--- src/rtl/vend_controller.sv ---
// Drink vending controller: half-yuan credit, one-cycle registered outputs, handshake-held dispense/change requests.
// Defining VEND_TIMEOUT_REFUND_EN adds an inactivity counter that refunds credit after TIMEOUT_CYCLES idle cycles.
module vend_controller #(
    parameter int PRICE_HALVES      = 3,
    parameter int MAX_CREDIT_HALVES = 6,
    parameter int TIMEOUT_CYCLES    = 10
) (
    input  logic        clk_1Hz,
    input  logic        reset,
    input  logic        coin1,
    input  logic        coin0_5,
    input  logic        cancel,
    input  logic        disp_ack,
    input  logic        chg_ack,
    output logic        disp_req,
    output logic        chg_req,
    output logic        coin_reject,
    output logic        busy,
    output logic [15:0] credit_bcd
);
    typedef enum logic [1:0] {IDLE, CREDIT, DISPENSE, CHANGE} state_t;

    localparam logic [4:0] PRICE_W = 5'(PRICE_HALVES);
    localparam logic [4:0] MAX_W   = 5'(MAX_CREDIT_HALVES);

    state_t     state_q, state_d;
    logic [3:0] credit_q, credit_d;
    logic       disp_req_q, chg_req_q, coin_reject_q, busy_q;
    logic       coin_ok, reject_d, timeout;
    logic [4:0] coin_val, credit_ext, credit_sum;

    // coin1 wins a simultaneous pair; the 0.5 coin is always bounced in that case
    assign coin_val   = coin1 ? 5'd2 : (coin0_5 ? 5'd1 : 5'd0);
    assign credit_ext = {1'b0, credit_q};
    assign credit_sum = credit_ext + coin_val;
    assign coin_ok    = ((state_q == IDLE) || (state_q == CREDIT)) &&
                        (coin_val != 5'd0) && (credit_sum <= MAX_W);
    assign reject_d   = (coin1 && coin0_5) || ((coin1 || coin0_5) && !coin_ok);

`ifdef VEND_TIMEOUT_REFUND_EN
    localparam int TW = (TIMEOUT_CYCLES > 1) ? $clog2(TIMEOUT_CYCLES + 1) : 1;
    localparam logic [TW-1:0] TMO_LAST = TW'(TIMEOUT_CYCLES - 1);
    logic [TW-1:0] tmo_q, tmo_d;

    assign timeout = (state_q == CREDIT) && !coin_ok && (tmo_q == TMO_LAST);
    assign tmo_d   = ((state_q == CREDIT) && !coin_ok && (state_d == CREDIT))
                     ? tmo_q + TW'(1) : '0;
`else
    assign timeout = 1'b0;
`endif

    always_comb begin
        state_d  = state_q;
        credit_d = credit_q;
        case (state_q)
            IDLE, CREDIT: begin
                if (coin_ok) credit_d = credit_sum[3:0];
                // Enough registered credit always vends first; cancel/timeout lose that race
                if (credit_ext >= PRICE_W)
                    state_d = DISPENSE;
                else if ((state_q == CREDIT) && (cancel || timeout))
                    state_d = CHANGE;
                else
                    state_d = (credit_d == 4'd0) ? IDLE : CREDIT;
            end
            DISPENSE: begin
                if (disp_ack) begin
                    credit_d = credit_q - PRICE_W[3:0];
                    state_d  = (credit_d == 4'd0) ? IDLE : CHANGE;
                end
            end
            CHANGE: begin
                if (credit_q == 4'd0) begin
                    state_d = IDLE;
                end else if (chg_ack) begin
                    credit_d = credit_q - 4'd1;
                    if (credit_d == 4'd0) state_d = IDLE;
                end
            end
            default: state_d = IDLE;
        endcase
    end

    always_ff @(posedge clk_1Hz) begin
        if (reset) begin
            state_q       <= IDLE;
            credit_q      <= 4'd0;
            disp_req_q    <= 1'b0;
            chg_req_q     <= 1'b0;
            coin_reject_q <= 1'b0;
            busy_q        <= 1'b0;
`ifdef VEND_TIMEOUT_REFUND_EN
            tmo_q         <= '0;
`endif
        end else begin
            state_q       <= state_d;
            credit_q      <= credit_d;
            disp_req_q    <= (state_d == DISPENSE);
            chg_req_q     <= (state_d == CHANGE);
            coin_reject_q <= reject_d;
            busy_q        <= (state_d == DISPENSE) || (state_d == CHANGE);
`ifdef VEND_TIMEOUT_REFUND_EN
            tmo_q         <= tmo_d;
`endif
        end
    end

    assign disp_req    = disp_req_q;
    assign chg_req     = chg_req_q;
    assign coin_reject = coin_reject_q;
    assign busy        = busy_q;
    assign credit_bcd  = {8'h00, 1'b0, credit_q[3:1], (credit_q[0] ? 4'h5 : 4'h0)};
endmodule
--- config.mk ---
export PLATFORM = ihp-sg13g2
export DESIGN_NAME = vend_controller
export DESIGN_NICKNAME = d
export VERILOG_FILES = /design/src/rtl/vend_controller.sv
export SDC_FILE = /design/constraint.sdc
export NUM_CORES = 1
export LEC_CHECK = 0
export BUFFER_PORTS_ARGS = -buffer_cell sg13g2_buf_2
export CORE_AREA = 18 18 81 84
export DETAILED_ROUTE_END_ITERATION = 16
export DIE_AREA = 0 0 99 102
export GPL_TIMING_DRIVEN = 0
export PLACE_DENSITY = 0.52
export SYNTH_ARGS = -nofsm -noshare
export SYNTH_HDL_FRONTEND = slang
export SYNTH_SLANG_ARGS = --single-unit
--- constraint.sdc ---
create_clock -name clk_1Hz -period 2.7 [get_ports clk_1Hz]
set_clock_uncertainty 0.15 [all_clocks]
set_input_delay 0.405 -clock clk_1Hz [delete_from_list [all_inputs] [get_ports clk_1Hz]]
set_output_delay 0.405 -clock clk_1Hz [all_outputs]
set_load 0.03 [all_outputs]
Word-level counts from Yosys, hierarchy flattened
Index checks and enable logic that the tools add are counted.
- output and inout port bits: 20
- register bits: 10
- bits of input ports: 7
- reduce and logical (&&, ||, !) cells: 18
- magnitude comparators: 2
- eq/ne operators: 8
- add/subtract/negate cells: 3
- mux-type cells: 18
- operators by type and width (kind ; number):
    2-to-1 mux 4 bit ; 5
    logical NOT 4 bit ; 4
    2-to-1 mux 2 bit ; 8
    one-hot mux 4 bit (3 select lines) ; 1
    equality test 2 bit (second input constant) ; 4
    != test 2 bit (second input constant) ; 3
    one-hot mux 2 bit (3 select lines) ; 1
    adder 4 x 2 -> 5 bit ; 1
    less-or-equal comparator 5 x 3 -> 1 bit (second input constant) ; 1
    logical AND 1 bit ; 5
    nonzero test 5 bit ; 1
    >= comparator 4 x 2 -> 1 bit (second input constant) ; 1
    logical OR 1 bit ; 4
    subtractor 4 x 1 -> 4 bit (second input constant) ; 1
    subtractor 4 x 2 -> 4 bit (second input constant) ; 1
    2-to-1 mux 3 bit ; 1
    AND reduction 3 bit ; 1
    equality test 2 x 1 -> 1 bit (second input constant) ; 1
    logical NOT 2 bit ; 1
    2-to-1 mux 1 bit ; 2
    OR reduction 2 bit ; 1
    logical NOT 1 bit ; 1

Longest topological paths before layout
Gate-level depths: netlist of the first run.
- depth after elaboration: 14
- depth in mapped cells: 6
- mapped depth without buffers: 5

Worst setup path before layout of the first run
No wires, ideal clock.
- kind: register to register
- start point: register credit_q[2]
- end point: register credit_q[0]
- path slack: 1.487 ns
- cell stages (with the launch flop): 7
- data arrival time: 0.943 ns
- data required time: 2.429 ns
- clock period less this slack: 1.213 ns
- path through: dfrbpq_1 > buf_8 > or4_1 > a221oi_1 > a21oi_1 > xnor2_1 > nor2_1
- word-level cells in the longest chain between the ends: 6
- elaborated cells between the ends (all ways): 9
- RTL lines (item ; line ; source):
    start: declaration ; 27 ; logic [3:0] credit_q, credit_d;
    start signal: assignment ; 97 ; credit_q <= credit_d;
    adder 4 x 2 -> 5 bit ; 35 ; assign credit_sum = credit_ext + coin_val;
    less-or-equal comparator 5 x 3 -> 1 bit ; 37 ; (coin_val != 5'd0) && (credit_sum <= MAX_W);
    logical AND 1 bit ; 37 ;
    2-to-1 mux 4 bit ; 57 ; if (coin_ok) credit_d = credit_sum[3:0];
    2-to-1 mux 4 bit ; 55 ; case (state_q)
    one-hot mux 4 bit (3 select lines) ; 55 ;
Several ways; a longest one is shown, not always the timed one. The select of a mux whose other input is x is not followed.
A chain may end at the register's enable or synchronous reset.

Worst setup path in the final report of the first run
- start point: register credit_q[0]
- end point: register credit_q[1]
Same word-level chain as after synthesis.

==> results.sh, run 1 <==
export IMPL_wl_per_cell_um=19.0
export IMPL_hold_path_class="flop to flop"
export IMPL_grtUsageTotal_pct=3.73
export IMPL_synthDominantCellAreaShare_pct=36.8
export IMPL_num_rows=17
export IMPL_critical_path_top_delay_family="compound AO/OA/AOI/OAI gates"
export IMPL_clk_insertion_delay_late_ps=160
export IMPL_finalSetupViolCount=0
export IMPL_postCtsSetupRepairBufs=0
export IMPL_p_seq_share_pct=41.1
export IMPL_antenna_left=0
export IMPL_clk_pin_slew_ps=60
export IMPL_syn2layout_area_growth_pct=27.4
export IMPL_initial_core_util_pct=29.9
export IMPL_die_x_um=99
export IMPL_overflow=0
export IMPL_r2r_end="credit_q[1]"
export IMPL_final_nets=137
export IMPL_yosys_area_top_type="dfrbpq_1"
export IMPL_yosysWarnings=1
export IMPL_finalSetupTns_ps=0
export IMPL_postCtsHoldBufs=0
export IMPL_cts_made_buffers=3
export IMPL_ys_seq_area_share_pct=36.8
export IMPL_required_ps=2580
export IMPL_r2r_worst_path_cells=7
export IMPL_maxCapViolations=0
export IMPL_drtIter0Drc=96
export IMPL_routed_wl_mm=2.45
export IMPL_intPower_uw=416
export IMPL_crit_path_max_incr_delay_ps=220
export IMPL_clkSinkCount=9
export IMPL_grt_pass1_vias=684
export IMPL_path_cells="buf_8, buf_1, a21oi_1, nor2_1, nand3_1, a21o_1, a221oi_1"
export IMPL_drive_gt1_share_pct=17.1
export IMPL_p_switching_uw=255
export IMPL_cts_root_buf="buf_2"
export IMPL_hold_violations=0
export IMPL_cp_buffers_inverters=2
export IMPL_vias_per_cell=5.01
export IMPL_max_freq_ghz=0.712
export IMPL_fillers=282
export IMPL_dp_final_hpwl_mm=1.99
export IMPL_synth_avg_cell_area_sq_um=13.6
export IMPL_worstPathMaxFanout=8
export IMPL_critPathLaunchType="flop"
export IMPL_r2r_slack_ps=1300
export IMPL_slowest_stage="dfrbpq_1"
export IMPL_critical_path_class="flop to flop"
export IMPL_hold_start="credit_q[3]"
export IMPL_period_share_pct=52.0
export IMPL_finalCriticalPeriod_ps=1400
export IMPL_ir_drop_mv=1.50
export IMPL_slew_viol_final=0
export IMPL_syn_area_sq_um=1200
export IMPL_clk_path_buf_depth=2
export IMPL_diodes=0
export IMPL_n_tap_cell=0
export IMPL_rsz0062_at_grt="false"
export IMPL_via_count=646
export IMPL_clkPwrFrac_pct=8.0
export IMPL_io_buffers=15
export IMPL_die_area_sq_um=10100
export IMPL_gp_congestion=0.508
export IMPL_cts_tree="built"
export IMPL_timing_slew_headroom_pct=88.8
export IMPL_ctsResizeCount=0
export IMPL_end_kind="flop"
export IMPL_whs_endpoint="credit_q[3]"
export IMPL_hold_depth=2
export IMPL_htree_levels=1
export IMPL_yosysUniqueCellTypes=25
export IMPL_syn_instance_count=88
export IMPL_grt_max_degree=9
export IMPL_pwr_share_comb_pct=50.9
export IMPL_synth_seq_cells=9
export IMPL_tightest_slew_ps=282
export IMPL_p_per_area_nw_per_um2=439
export IMPL_worstPathArrival_ps=1290
export IMPL_swShare_pct=38.0
export IMPL_dr_pass1_iters=4
export IMPL_placeableCoreArea_sq_um=4010
export IMPL_ios=27
export IMPL_antenna_found_initial=0
export IMPL_power_uw=670
export IMPL_grt_pass1_wl_mm=4.07
export IMPL_synth_area_leaders="dfrbpq_1 37%, buf_1 7.3%, a221oi_1 6.1%"
export IMPL_die_height_um=102
export IMPL_leakagePower_uw=0.157
export IMPL_route_detailed_drc=0
export IMPL_drv_fanout=0
export IMPL_status="completed"
export IMPL_r2r_start="credit_q[0]"
[cell usage in the layout (no fill, tap or decap)]
master,n
dfrbpq_1,9
tielo,11
buf_1,16
inv_1,9
nor3_1,6
tiehi,9
xnor2_1,4
buf_4,1
a22oi_1,1
nor2_2,1
o21ai_1,4
nor2b_1,2
nand4_1,1
and3_1,1
or4_1,1
a21oi_1,6
a221oi_1,5
nand3_1,4
buf_8,2
buf_2,18
nand2_1,3
nor4_1,3
nand2b_1,2
nor2_1,6
a21o_1,2
and2_1,2
[cells by family after synthesis]
| logic type | count (synthesis) | synth area share (%) |
|---|---|---|
| other | 2 | 1.21 |
| DFF | 9 | 36.8 |
| buffers and inverters | 23 | 16.1 |
| AOI/OAI and AO/OA | 18 | 16.7 |
| xor gates and xnor gates | 4 | 4.85 |
| and+or+nand+nor | 32 | 24.4 |
[sequential cells by signal, indices dropped and copies added (netlist names)]
register	count
credit_q	4
chg_req	1
disp_req	1
coin_reject	1
state_q	2
[synthesized netlist by cell type]
library cell / n
a22oi_1: 1
nand2_1: 3
tielo: 1
and2_1: 2
nand3_1: 4
inv_1: 8
nor2_2: 1
and3_1: 1
buf_1: 12
or4_1: 1
a21oi_1: 6
nand4_1: 1
nor3_1: 6
nand2b_1: 2
a221oi_1: 5
xnor2_1: 4
buf_8: 2
nor4_1: 3
nor2b_1: 2
buf_4: 1
nor2_1: 6
o21ai_1: 4
dfrbpq_1: 9
tiehi: 1
a21o_1: 2
[layer usage]
layer / wire length [um] / vias to the layer above / global-route usage [%]
Metal3: 1110 / 9 / 5.80
Metal2: 1310 / 275 / 9.50
Metal4: 39 / 0 / 0
Metal1: - / 362 / -
Metal5: 0 / - / 0
[power groups by stage]
stage,Sequential [uW],Clock [uW],Combinational [uW]
CTS,276,56.4,343
global route,279,61.1,377
floorplan,311,0,219
detailed placement,279,0,341
finish,276,53.6,341
global placement,278,0,331
[worst register-to-register path, stage delays in order (launching register included)]
cell and delay [ps]:
dfrbpq_1 220, buf_8 90, buf_1 170, a21oi_1 140
nor2_1 90, nand3_1 140, a21o_1 150, a221oi_1 120
[how the worst max path moves through the flow]
| stage | depth (start not counted) | slack, ps | end | startpoint |
|---|---|---|---|---|
| after floorplan | 6 | 1490 | credit_q[0] | credit_q[2] |
| after global placement | 6 | 1370 | credit_q[1] | coin0_5 |
| after detailed placement | 7 | 1320 | credit_q[0] | credit_q[0] |
| after CTS | 7 | 1290 | credit_q[0] | credit_q[0] |
| after global routing | 7 | 1210 | credit_q[0] | credit_q[0] |
| final | 7 | 1300 | credit_q[1] | credit_q[0] |
[per-stage QoR]
| step | instance area (sq um) | std cells | hold WS, ps | setup slack (ps) | utilization [%] |
|---|---|---|---|---|---|
| after floorplan | 1330 | 106 | 187 | 1490 | - |
| after global placement | 1460 | 121 | 208 | 1370 | 36.5 |
| after detailed placement | 1490 | 125 | 212 | 1320 | 37.2 |
| after CTS | 1530 | 129 | 229 | 1290 | 38.1 |
| after global routing | 1530 | 129 | 220 | 1210 | 38.1 |
| final | 1530 | 129 | 223 | 1300 | 38.1 |
[area by class of cell]
| cell class | instances | area [sq um] | share of cell area (%) |
|---|---|---|---|
| tie cells | 20 | 145 | 9.51 |
| clock inverters | 1 | 5.44 | 0.357 |
| repair buffers | 19 | 165 | 10.8 |
| multi-input cells | 54 | 550 | 36.0 |
| inverters | 8 | 43.5 | 2.85 |
| flip-flops and latches | 9 | 441 | 28.9 |
| plain buffers | 15 | 149 | 9.75 |
| clock buffers | 3 | 27.2 | 1.78 |
(Power assumes the default switching activity.)
==> inputs of run 2 (changes only) <==
==> constraint.sdc (replaced) <==
create_clock -name clk_1Hz -period 1.3 [get_ports clk_1Hz]
set_clock_uncertainty 0.15 [all_clocks]
set_input_delay 0.195 -clock clk_1Hz [delete_from_list [all_inputs] [get_ports clk_1Hz]]
set_output_delay 0.195 -clock clk_1Hz [all_outputs]
set_load 0.03 [all_outputs]
==> results.sh, run 2 (synthesis gave the netlist of run 1 again) <==
export IMPL_swShare_pct=37.5
export IMPL_grtUsageTotal_pct=3.82
export IMPL_overflow=0
export IMPL_postCtsHoldBufs=0
export IMPL_path_cells="buf_8, or4_1, a221oi_1, buf_2, a21oi_2, a221oi_1"
export IMPL_ios=27
export IMPL_worstPathArrival_ps=1150
export IMPL_ir_drop_mv=4.29
export IMPL_die_x_um=99
export IMPL_final_common_cell="buf_1"
export IMPL_gp_congestion=0.508
export IMPL_hold_start="reset"
export IMPL_cts_tree="built"
export IMPL_clkPwrFrac_pct=7.3
export IMPL_die_area_sq_um=10100
export IMPL_required_ps=1180
export IMPL_regMostFlops="credit_q"
export IMPL_clkSinkCount=9
export IMPL_clk_insertion_delay_late_ps=160
export IMPL_initial_core_util_pct=29.9
export IMPL_final_nets=146
export IMPL_leakagePower_uw=0.150
export IMPL_largest_reg_flops=4
export IMPL_via_count=701
export IMPL_syn2layout_area_growth_pct=37.9
export IMPL_whs_ps=19.6
export IMPL_reg_top3="credit_q: 4 flops, state_q: 2 flops"
export IMPL_p_seq_share_pct=40.0
export IMPL_htree_levels=1
export IMPL_r2r_slack_ps=30
export IMPL_tightest_slew_ps=233
export IMPL_max_freq_ghz=0.786
export IMPL_cts_made_buffers=3
export IMPL_period_share_pct=97.8
export IMPL_whs_endpoint="state_q[0]"
export IMPL_p_per_area_nw_per_um2=914
export IMPL_path_common_cell="a221oi_1"
export IMPL_wl_metal2_mm=1.43
export IMPL_worstPathMaxFanout=5
export IMPL_hold_violations=0
export IMPL_diodes=0
export IMPL_n_tap_cell=0
export IMPL_antenna_found_initial=0
export IMPL_drtIter0Drc=103
export IMPL_antenna_left=0
export IMPL_grt_metal2_usage_pct=9.87
export IMPL_cts_root_buf="buf_2"
export IMPL_clk_path_buf_depth=2
export IMPL_num_rows=17
export IMPL_critical_path_class="flop to flop"
export IMPL_wl_per_cell_um=19.1
export IMPL_hold_depth=2
export IMPL_place_area_sq_um=1490
export IMPL_critPathLaunchType="flop"
export IMPL_status="completed"
export IMPL_placeableCoreArea_sq_um=4010
export IMPL_r2r_worst_path_cells=6
export IMPL_dp_final_hpwl_mm=1.99
export IMPL_final_cell_mix="24 x buf_1, 19 x buf_2, 11 x tielo"
export IMPL_crit_path_max_incr_delay_ps=220
export IMPL_use_metal4_pct=0
export IMPL_drive_gt1_share_pct=21.7
export IMPL_timing_slew_headroom_pct=90.7
export IMPL_io_buffers=15
export IMPL_end_kind="flop"
export IMPL_finalSetupTns_ps=0
export IMPL_dr_pass1_iters=4
export IMPL_pwr_share_comb_pct=52.7
export IMPL_clk_pin_slew_ps=60
export IMPL_r2r_end="credit_q[1]"
export IMPL_slew_viol_final=0
export IMPL_routed_wl_mm=2.64
export IMPL_maxCapViolations=0
export IMPL_p_switching_uw=566
export IMPL_route_metal3_wl_mm=1.17
export IMPL_dr_wl_metal4_um=44
export IMPL_grt_util_metal3_pct=5.80
export IMPL_hold_path_class="input port to flop"
export IMPL_vias_per_cell=5.08
export IMPL_drv_fanout=0
export IMPL_finalCriticalPeriod_ps=1270
export IMPL_grt_max_degree=9
export IMPL_slowest_stage="dfrbpq_2"
export IMPL_rsz0062_at_grt="true"
export IMPL_grt_pass1_wl_mm=4.18
export IMPL_fin_area_sq_um=1650
export IMPL_finalSetupViolCount=0
export IMPL_die_height_um=102
export IMPL_grt_pass1_vias=689
export IMPL_intPower_uw=944
export IMPL_r2r_start="credit_q[0]"
export IMPL_grt_busiest_layer="Metal2"
export IMPL_route_detailed_drc=0
[run 2: changes by cell type in the layout (fill, tap and decap cells not counted), sizes merged]
| cell | before | now |
|---|---|---|
| buf | 37 | 46 |
[run 2: per-layer routing]
layer	vias to the layer above	part of all wire, %
Metal1	380	-
Metal2	313	54
Metal3	8	44
Metal4	0	1.7
Metal5	-	0
[run 2: how the worst max path moves through the flow]
stage,endpoint,start,cells after the start
after global placement,state_q[0],state_q[1],5
after CTS,credit_q[0],credit_q[2],7
after global routing,credit_q[1],credit_q[0],6
final,credit_q[1],credit_q[0],6
after floorplan,credit_q[0],credit_q[2],6
after detailed placement,credit_q[0],credit_q[0],7
[run 2: cell type report]
cell class | instances | area [sq um]
Clock buffer | 3 | 27.2
Multi-Input combinational cell | 54 | 570
Tie cell | 20 | 145
Buffer | 12 | 87.1
Sequential cell | 9 | 448
Clock inverter | 1 | 5.44
Timing Repair Buffer | 31 | 325
Fill cell | 282 | 2360
Inverter | 8 | 43.5
[run 2: worst max-delay path, delay by kind of cell, from the launching register on]
kind	cells	cell delay, ps
flops	1	220
compound gates	3	360
buf+inv	2	220
simple gates	1	200
[run 2: power groups by stage]
stage          Clock [uW]  Sequential, uW  Combinational (uW)
2_1_floorplan           0             646                 455
3_3_place_gp            0             578                 688
3_5_place_dp            0             580                 708
4_1_cts               117             578                 741
5_1_grt               127             614                 872
6_report              110             605                 795
[run 2: metrics by stage]
step                      setup WS [ps]  std cells  util, %  power [uW]
after floorplan                    86.8        106        -        1100
after global placement             85.4        121     36.5        1270
after detailed placement          -77.5        125     37.2        1290
after CTS                         -11.3        131     38.9        1440
after global routing              -37.1        138     41.2        1610
final                              28.3        138     41.2        1510
[run 2: what timing repair did]
item                       CTS  global route
pin swaps                    2             6
setup endpoints to repair    5             6
setup buffers                2            10
hold endpoints to repair     0             0
gates resized for setup      7            11
==> inputs of run 3 (changes only) <==
--- a/config.mk
+++ b/config.mk
@@ -6,9 +6,9 @@
 export NUM_CORES = 1
 export LEC_CHECK = 0
 export BUFFER_PORTS_ARGS = -buffer_cell sg13g2_buf_2
-export CORE_AREA = 18 18 81 84
+export CORE_AREA = 20 20 83 86
 export DETAILED_ROUTE_END_ITERATION = 16
-export DIE_AREA = 0 0 99 102
+export DIE_AREA = 0 0 103 106
 export GPL_TIMING_DRIVEN = 0
 export PLACE_DENSITY = 0.52
 export SYNTH_ARGS = -nofsm -noshare
==> results.sh, run 3 (synthesis gave the netlist of run 1 again) <==
export IMPL_dp_final_hpwl_mm=2.03
export IMPL_clk_path_buf_depth=2
export IMPL_slowest_stage="dfrbpq_2"
export IMPL_wl_metal2_mm=1.31
export IMPL_hold_path_class="input port to flop"
export IMPL_syn2layout_area_growth_pct=39.2
export IMPL_grt_pass1_vias=699
export IMPL_grt_pass1_wl_mm=4.08
export IMPL_vias_per_cell=5.10
export IMPL_ir_drop_mv=2.66
export IMPL_slew_viol_final=0
export IMPL_antenna_left=0
export IMPL_p_per_area_nw_per_um2=902
export IMPL_diodes=0
export IMPL_place_area_sq_um=1490
export IMPL_largest_reg_flops=4
export IMPL_critical_path_top_delay_family="compound AO/OA/AOI/OAI gates"
export IMPL_final_nets=146
export IMPL_initial_core_util_pct=31.7
export IMPL_finalSetupTns_ps=0
export IMPL_ios=27
export IMPL_finalCriticalPeriod_ps=1270
export IMPL_critPathLaunchType="flop"
export IMPL_cp_buffers_inverters=2
export IMPL_dr_wl_metal4_um=63
export IMPL_final_common_cell="buf_1"
export IMPL_period_share_pct=97.9
export IMPL_fin_area_sq_um=1670
export IMPL_route_metal3_wl_mm=1.19
export IMPL_grt_max_degree=9
export IMPL_drive_gt1_share_pct=18.1
export IMPL_cts_tree="built"
export IMPL_die_x_um=103
export IMPL_finalSetupViolCount=0
export IMPL_io_buffers=15
export IMPL_fillers=252
export IMPL_overflow=0
export IMPL_die_height_um=106
export IMPL_final_cell_mix="24 x buf_1, 18 x buf_2, 11 x tielo"
export IMPL_drv_fanout=0
export IMPL_pre_cts_ws_ps=-66.5
export IMPL_numPlacedInstances=125
export IMPL_whs_ps=78.7
export IMPL_num_rows=16
export IMPL_antenna_found_initial=0
export IMPL_routed_wl_mm=2.57
export IMPL_required_ps=1180
export IMPL_htree_levels=1
export IMPL_critical_path_class="flop to flop"
export IMPL_path_common_cell="a221oi_1"
export IMPL_worstPathMaxFanout=6
export IMPL_timing_slew_headroom_pct=91.0
export IMPL_leakagePower_uw=0.139
export IMPL_route_detailed_drc=0
export IMPL_grtUsageTotal_pct=3.45
export IMPL_clk_insertion_delay_late_ps=160
export IMPL_setup_ws_ps=27.4
export IMPL_cts_root_buf="buf_2"
export IMPL_rsz0062_at_grt="true"
export IMPL_swShare_pct=36.7
export IMPL_intPower_uw=952
export IMPL_via_count=704
export IMPL_pwr_share_comb_pct=53.2
export IMPL_status="completed"
export IMPL_path_cells="buf_16, or4_1, a221oi_1, buf_1, a21oi_1, a221oi_1"
export IMPL_clkPwrFrac_pct=7.6
export IMPL_p_seq_share_pct=39.2
export IMPL_placeableCoreArea_sq_um=3770
export IMPL_drtIter0Drc=88
export IMPL_max_freq_ghz=0.786
export IMPL_wl_per_cell_um=18.6
export IMPL_cts_made_buffers=3
export IMPL_tightest_slew_ps=227
export IMPL_maxCapViolations=0
export IMPL_n_tap_cell=0
export IMPL_end_kind="flop"
export IMPL_regMostFlops="credit_q"
export IMPL_clk_pin_slew_ps=70
export IMPL_p_switching_uw=552
export IMPL_crit_path_max_incr_delay_ps=220
export IMPL_worstPathArrival_ps=1150
export IMPL_hold_violations=0
export IMPL_die_area_sq_um=10900
export IMPL_reg_top3="credit_q: 4 flops, state_q: 2 flops"
export IMPL_stdcell_count=138
export IMPL_dr_pass1_iters=4
export IMPL_clkSinkCount=9
export IMPL_gp_congestion=0.506
## run 3: changes by cell type in the layout (fill, tap and decap cells not counted)
cell / before / now
buf_8: 2 / 1
dlygate4sd3_1: 0 / 1
dfrbpq_1: 5 / 7
a21oi_1: 5 / 6
nor2_1: 5 / 6
nor2_2: 2 / 1
buf_16: 1 / 2
a21oi_2: 1 / 0
dfrbpq_2: 4 / 2
buf_2: 19 / 18
## run 3: final cells by class
| class | count | area, sq um | share of cell area (%) |
|---|---|---|---|
| multi-input cells | 54 | 561 | 33.6 |
| flip-flops and latches | 9 | 445 | 26.7 |
| repair buffers | 31 | 354 | 21.2 |
| tie cells | 20 | 145 | 8.71 |
| plain buffers | 12 | 87.1 | 5.22 |
| inverters | 8 | 43.5 | 2.61 |
| clock buffers | 3 | 27.2 | 1.63 |
| clock inverters | 1 | 5.44 | 0.326 |
## run 3: worst paths after layout
kind,start,endpoint,slack (ps),cells past startpoint
worst max register to register,credit_q[2],credit_q[1],30,6
worst min register to register,credit_q[3],credit_q[3],220,2
worst max-delay path,credit_q[2],credit_q[1],30,6
worst min-delay path,coin1,coin_reject,80,3
## run 3: per-stage QoR
stage	util, %	power [uW]
detailed placement	39.6	1280
CTS	43.2	1500
global placement	38.8	1270
finish	44.2	1500
global route	44.2	1610
floorplan	-	1100
## run 3: worst min-delay path: cells and delay by family
kind	cells	cell delay [ps]
buf+inv	1	80
simple gates	2	100
## run 3: timing repair
item	in CTS	in global routing
setup buffers	4	7
setup endpoints to repair	5	5
gates resized for setup	10	4
hold buffers	1	0
endpoints found under the hold margin	1	0
pin swaps	4	3
## run 3: power by group through the flow
stage / clock network (uW) / logic (uW) / registers, uW
after floorplan: 0 / 455 / 646
after global placement: 0 / 691 / 578
after detailed placement: 0 / 705 / 577
after CTS: 120 / 810 / 573
after global routing: 130 / 882 / 600
final: 114 / 800 / 590
## run 3: metal layers
layer   global-route usage, %  up-vias  part of all wire (%)
Metal5                      0        -                  0.47
Metal4                      0        2                   2.5
Metal3                   5.63       18                    46
Metal1                      -      380                     -
Metal2                   8.60      304                    51
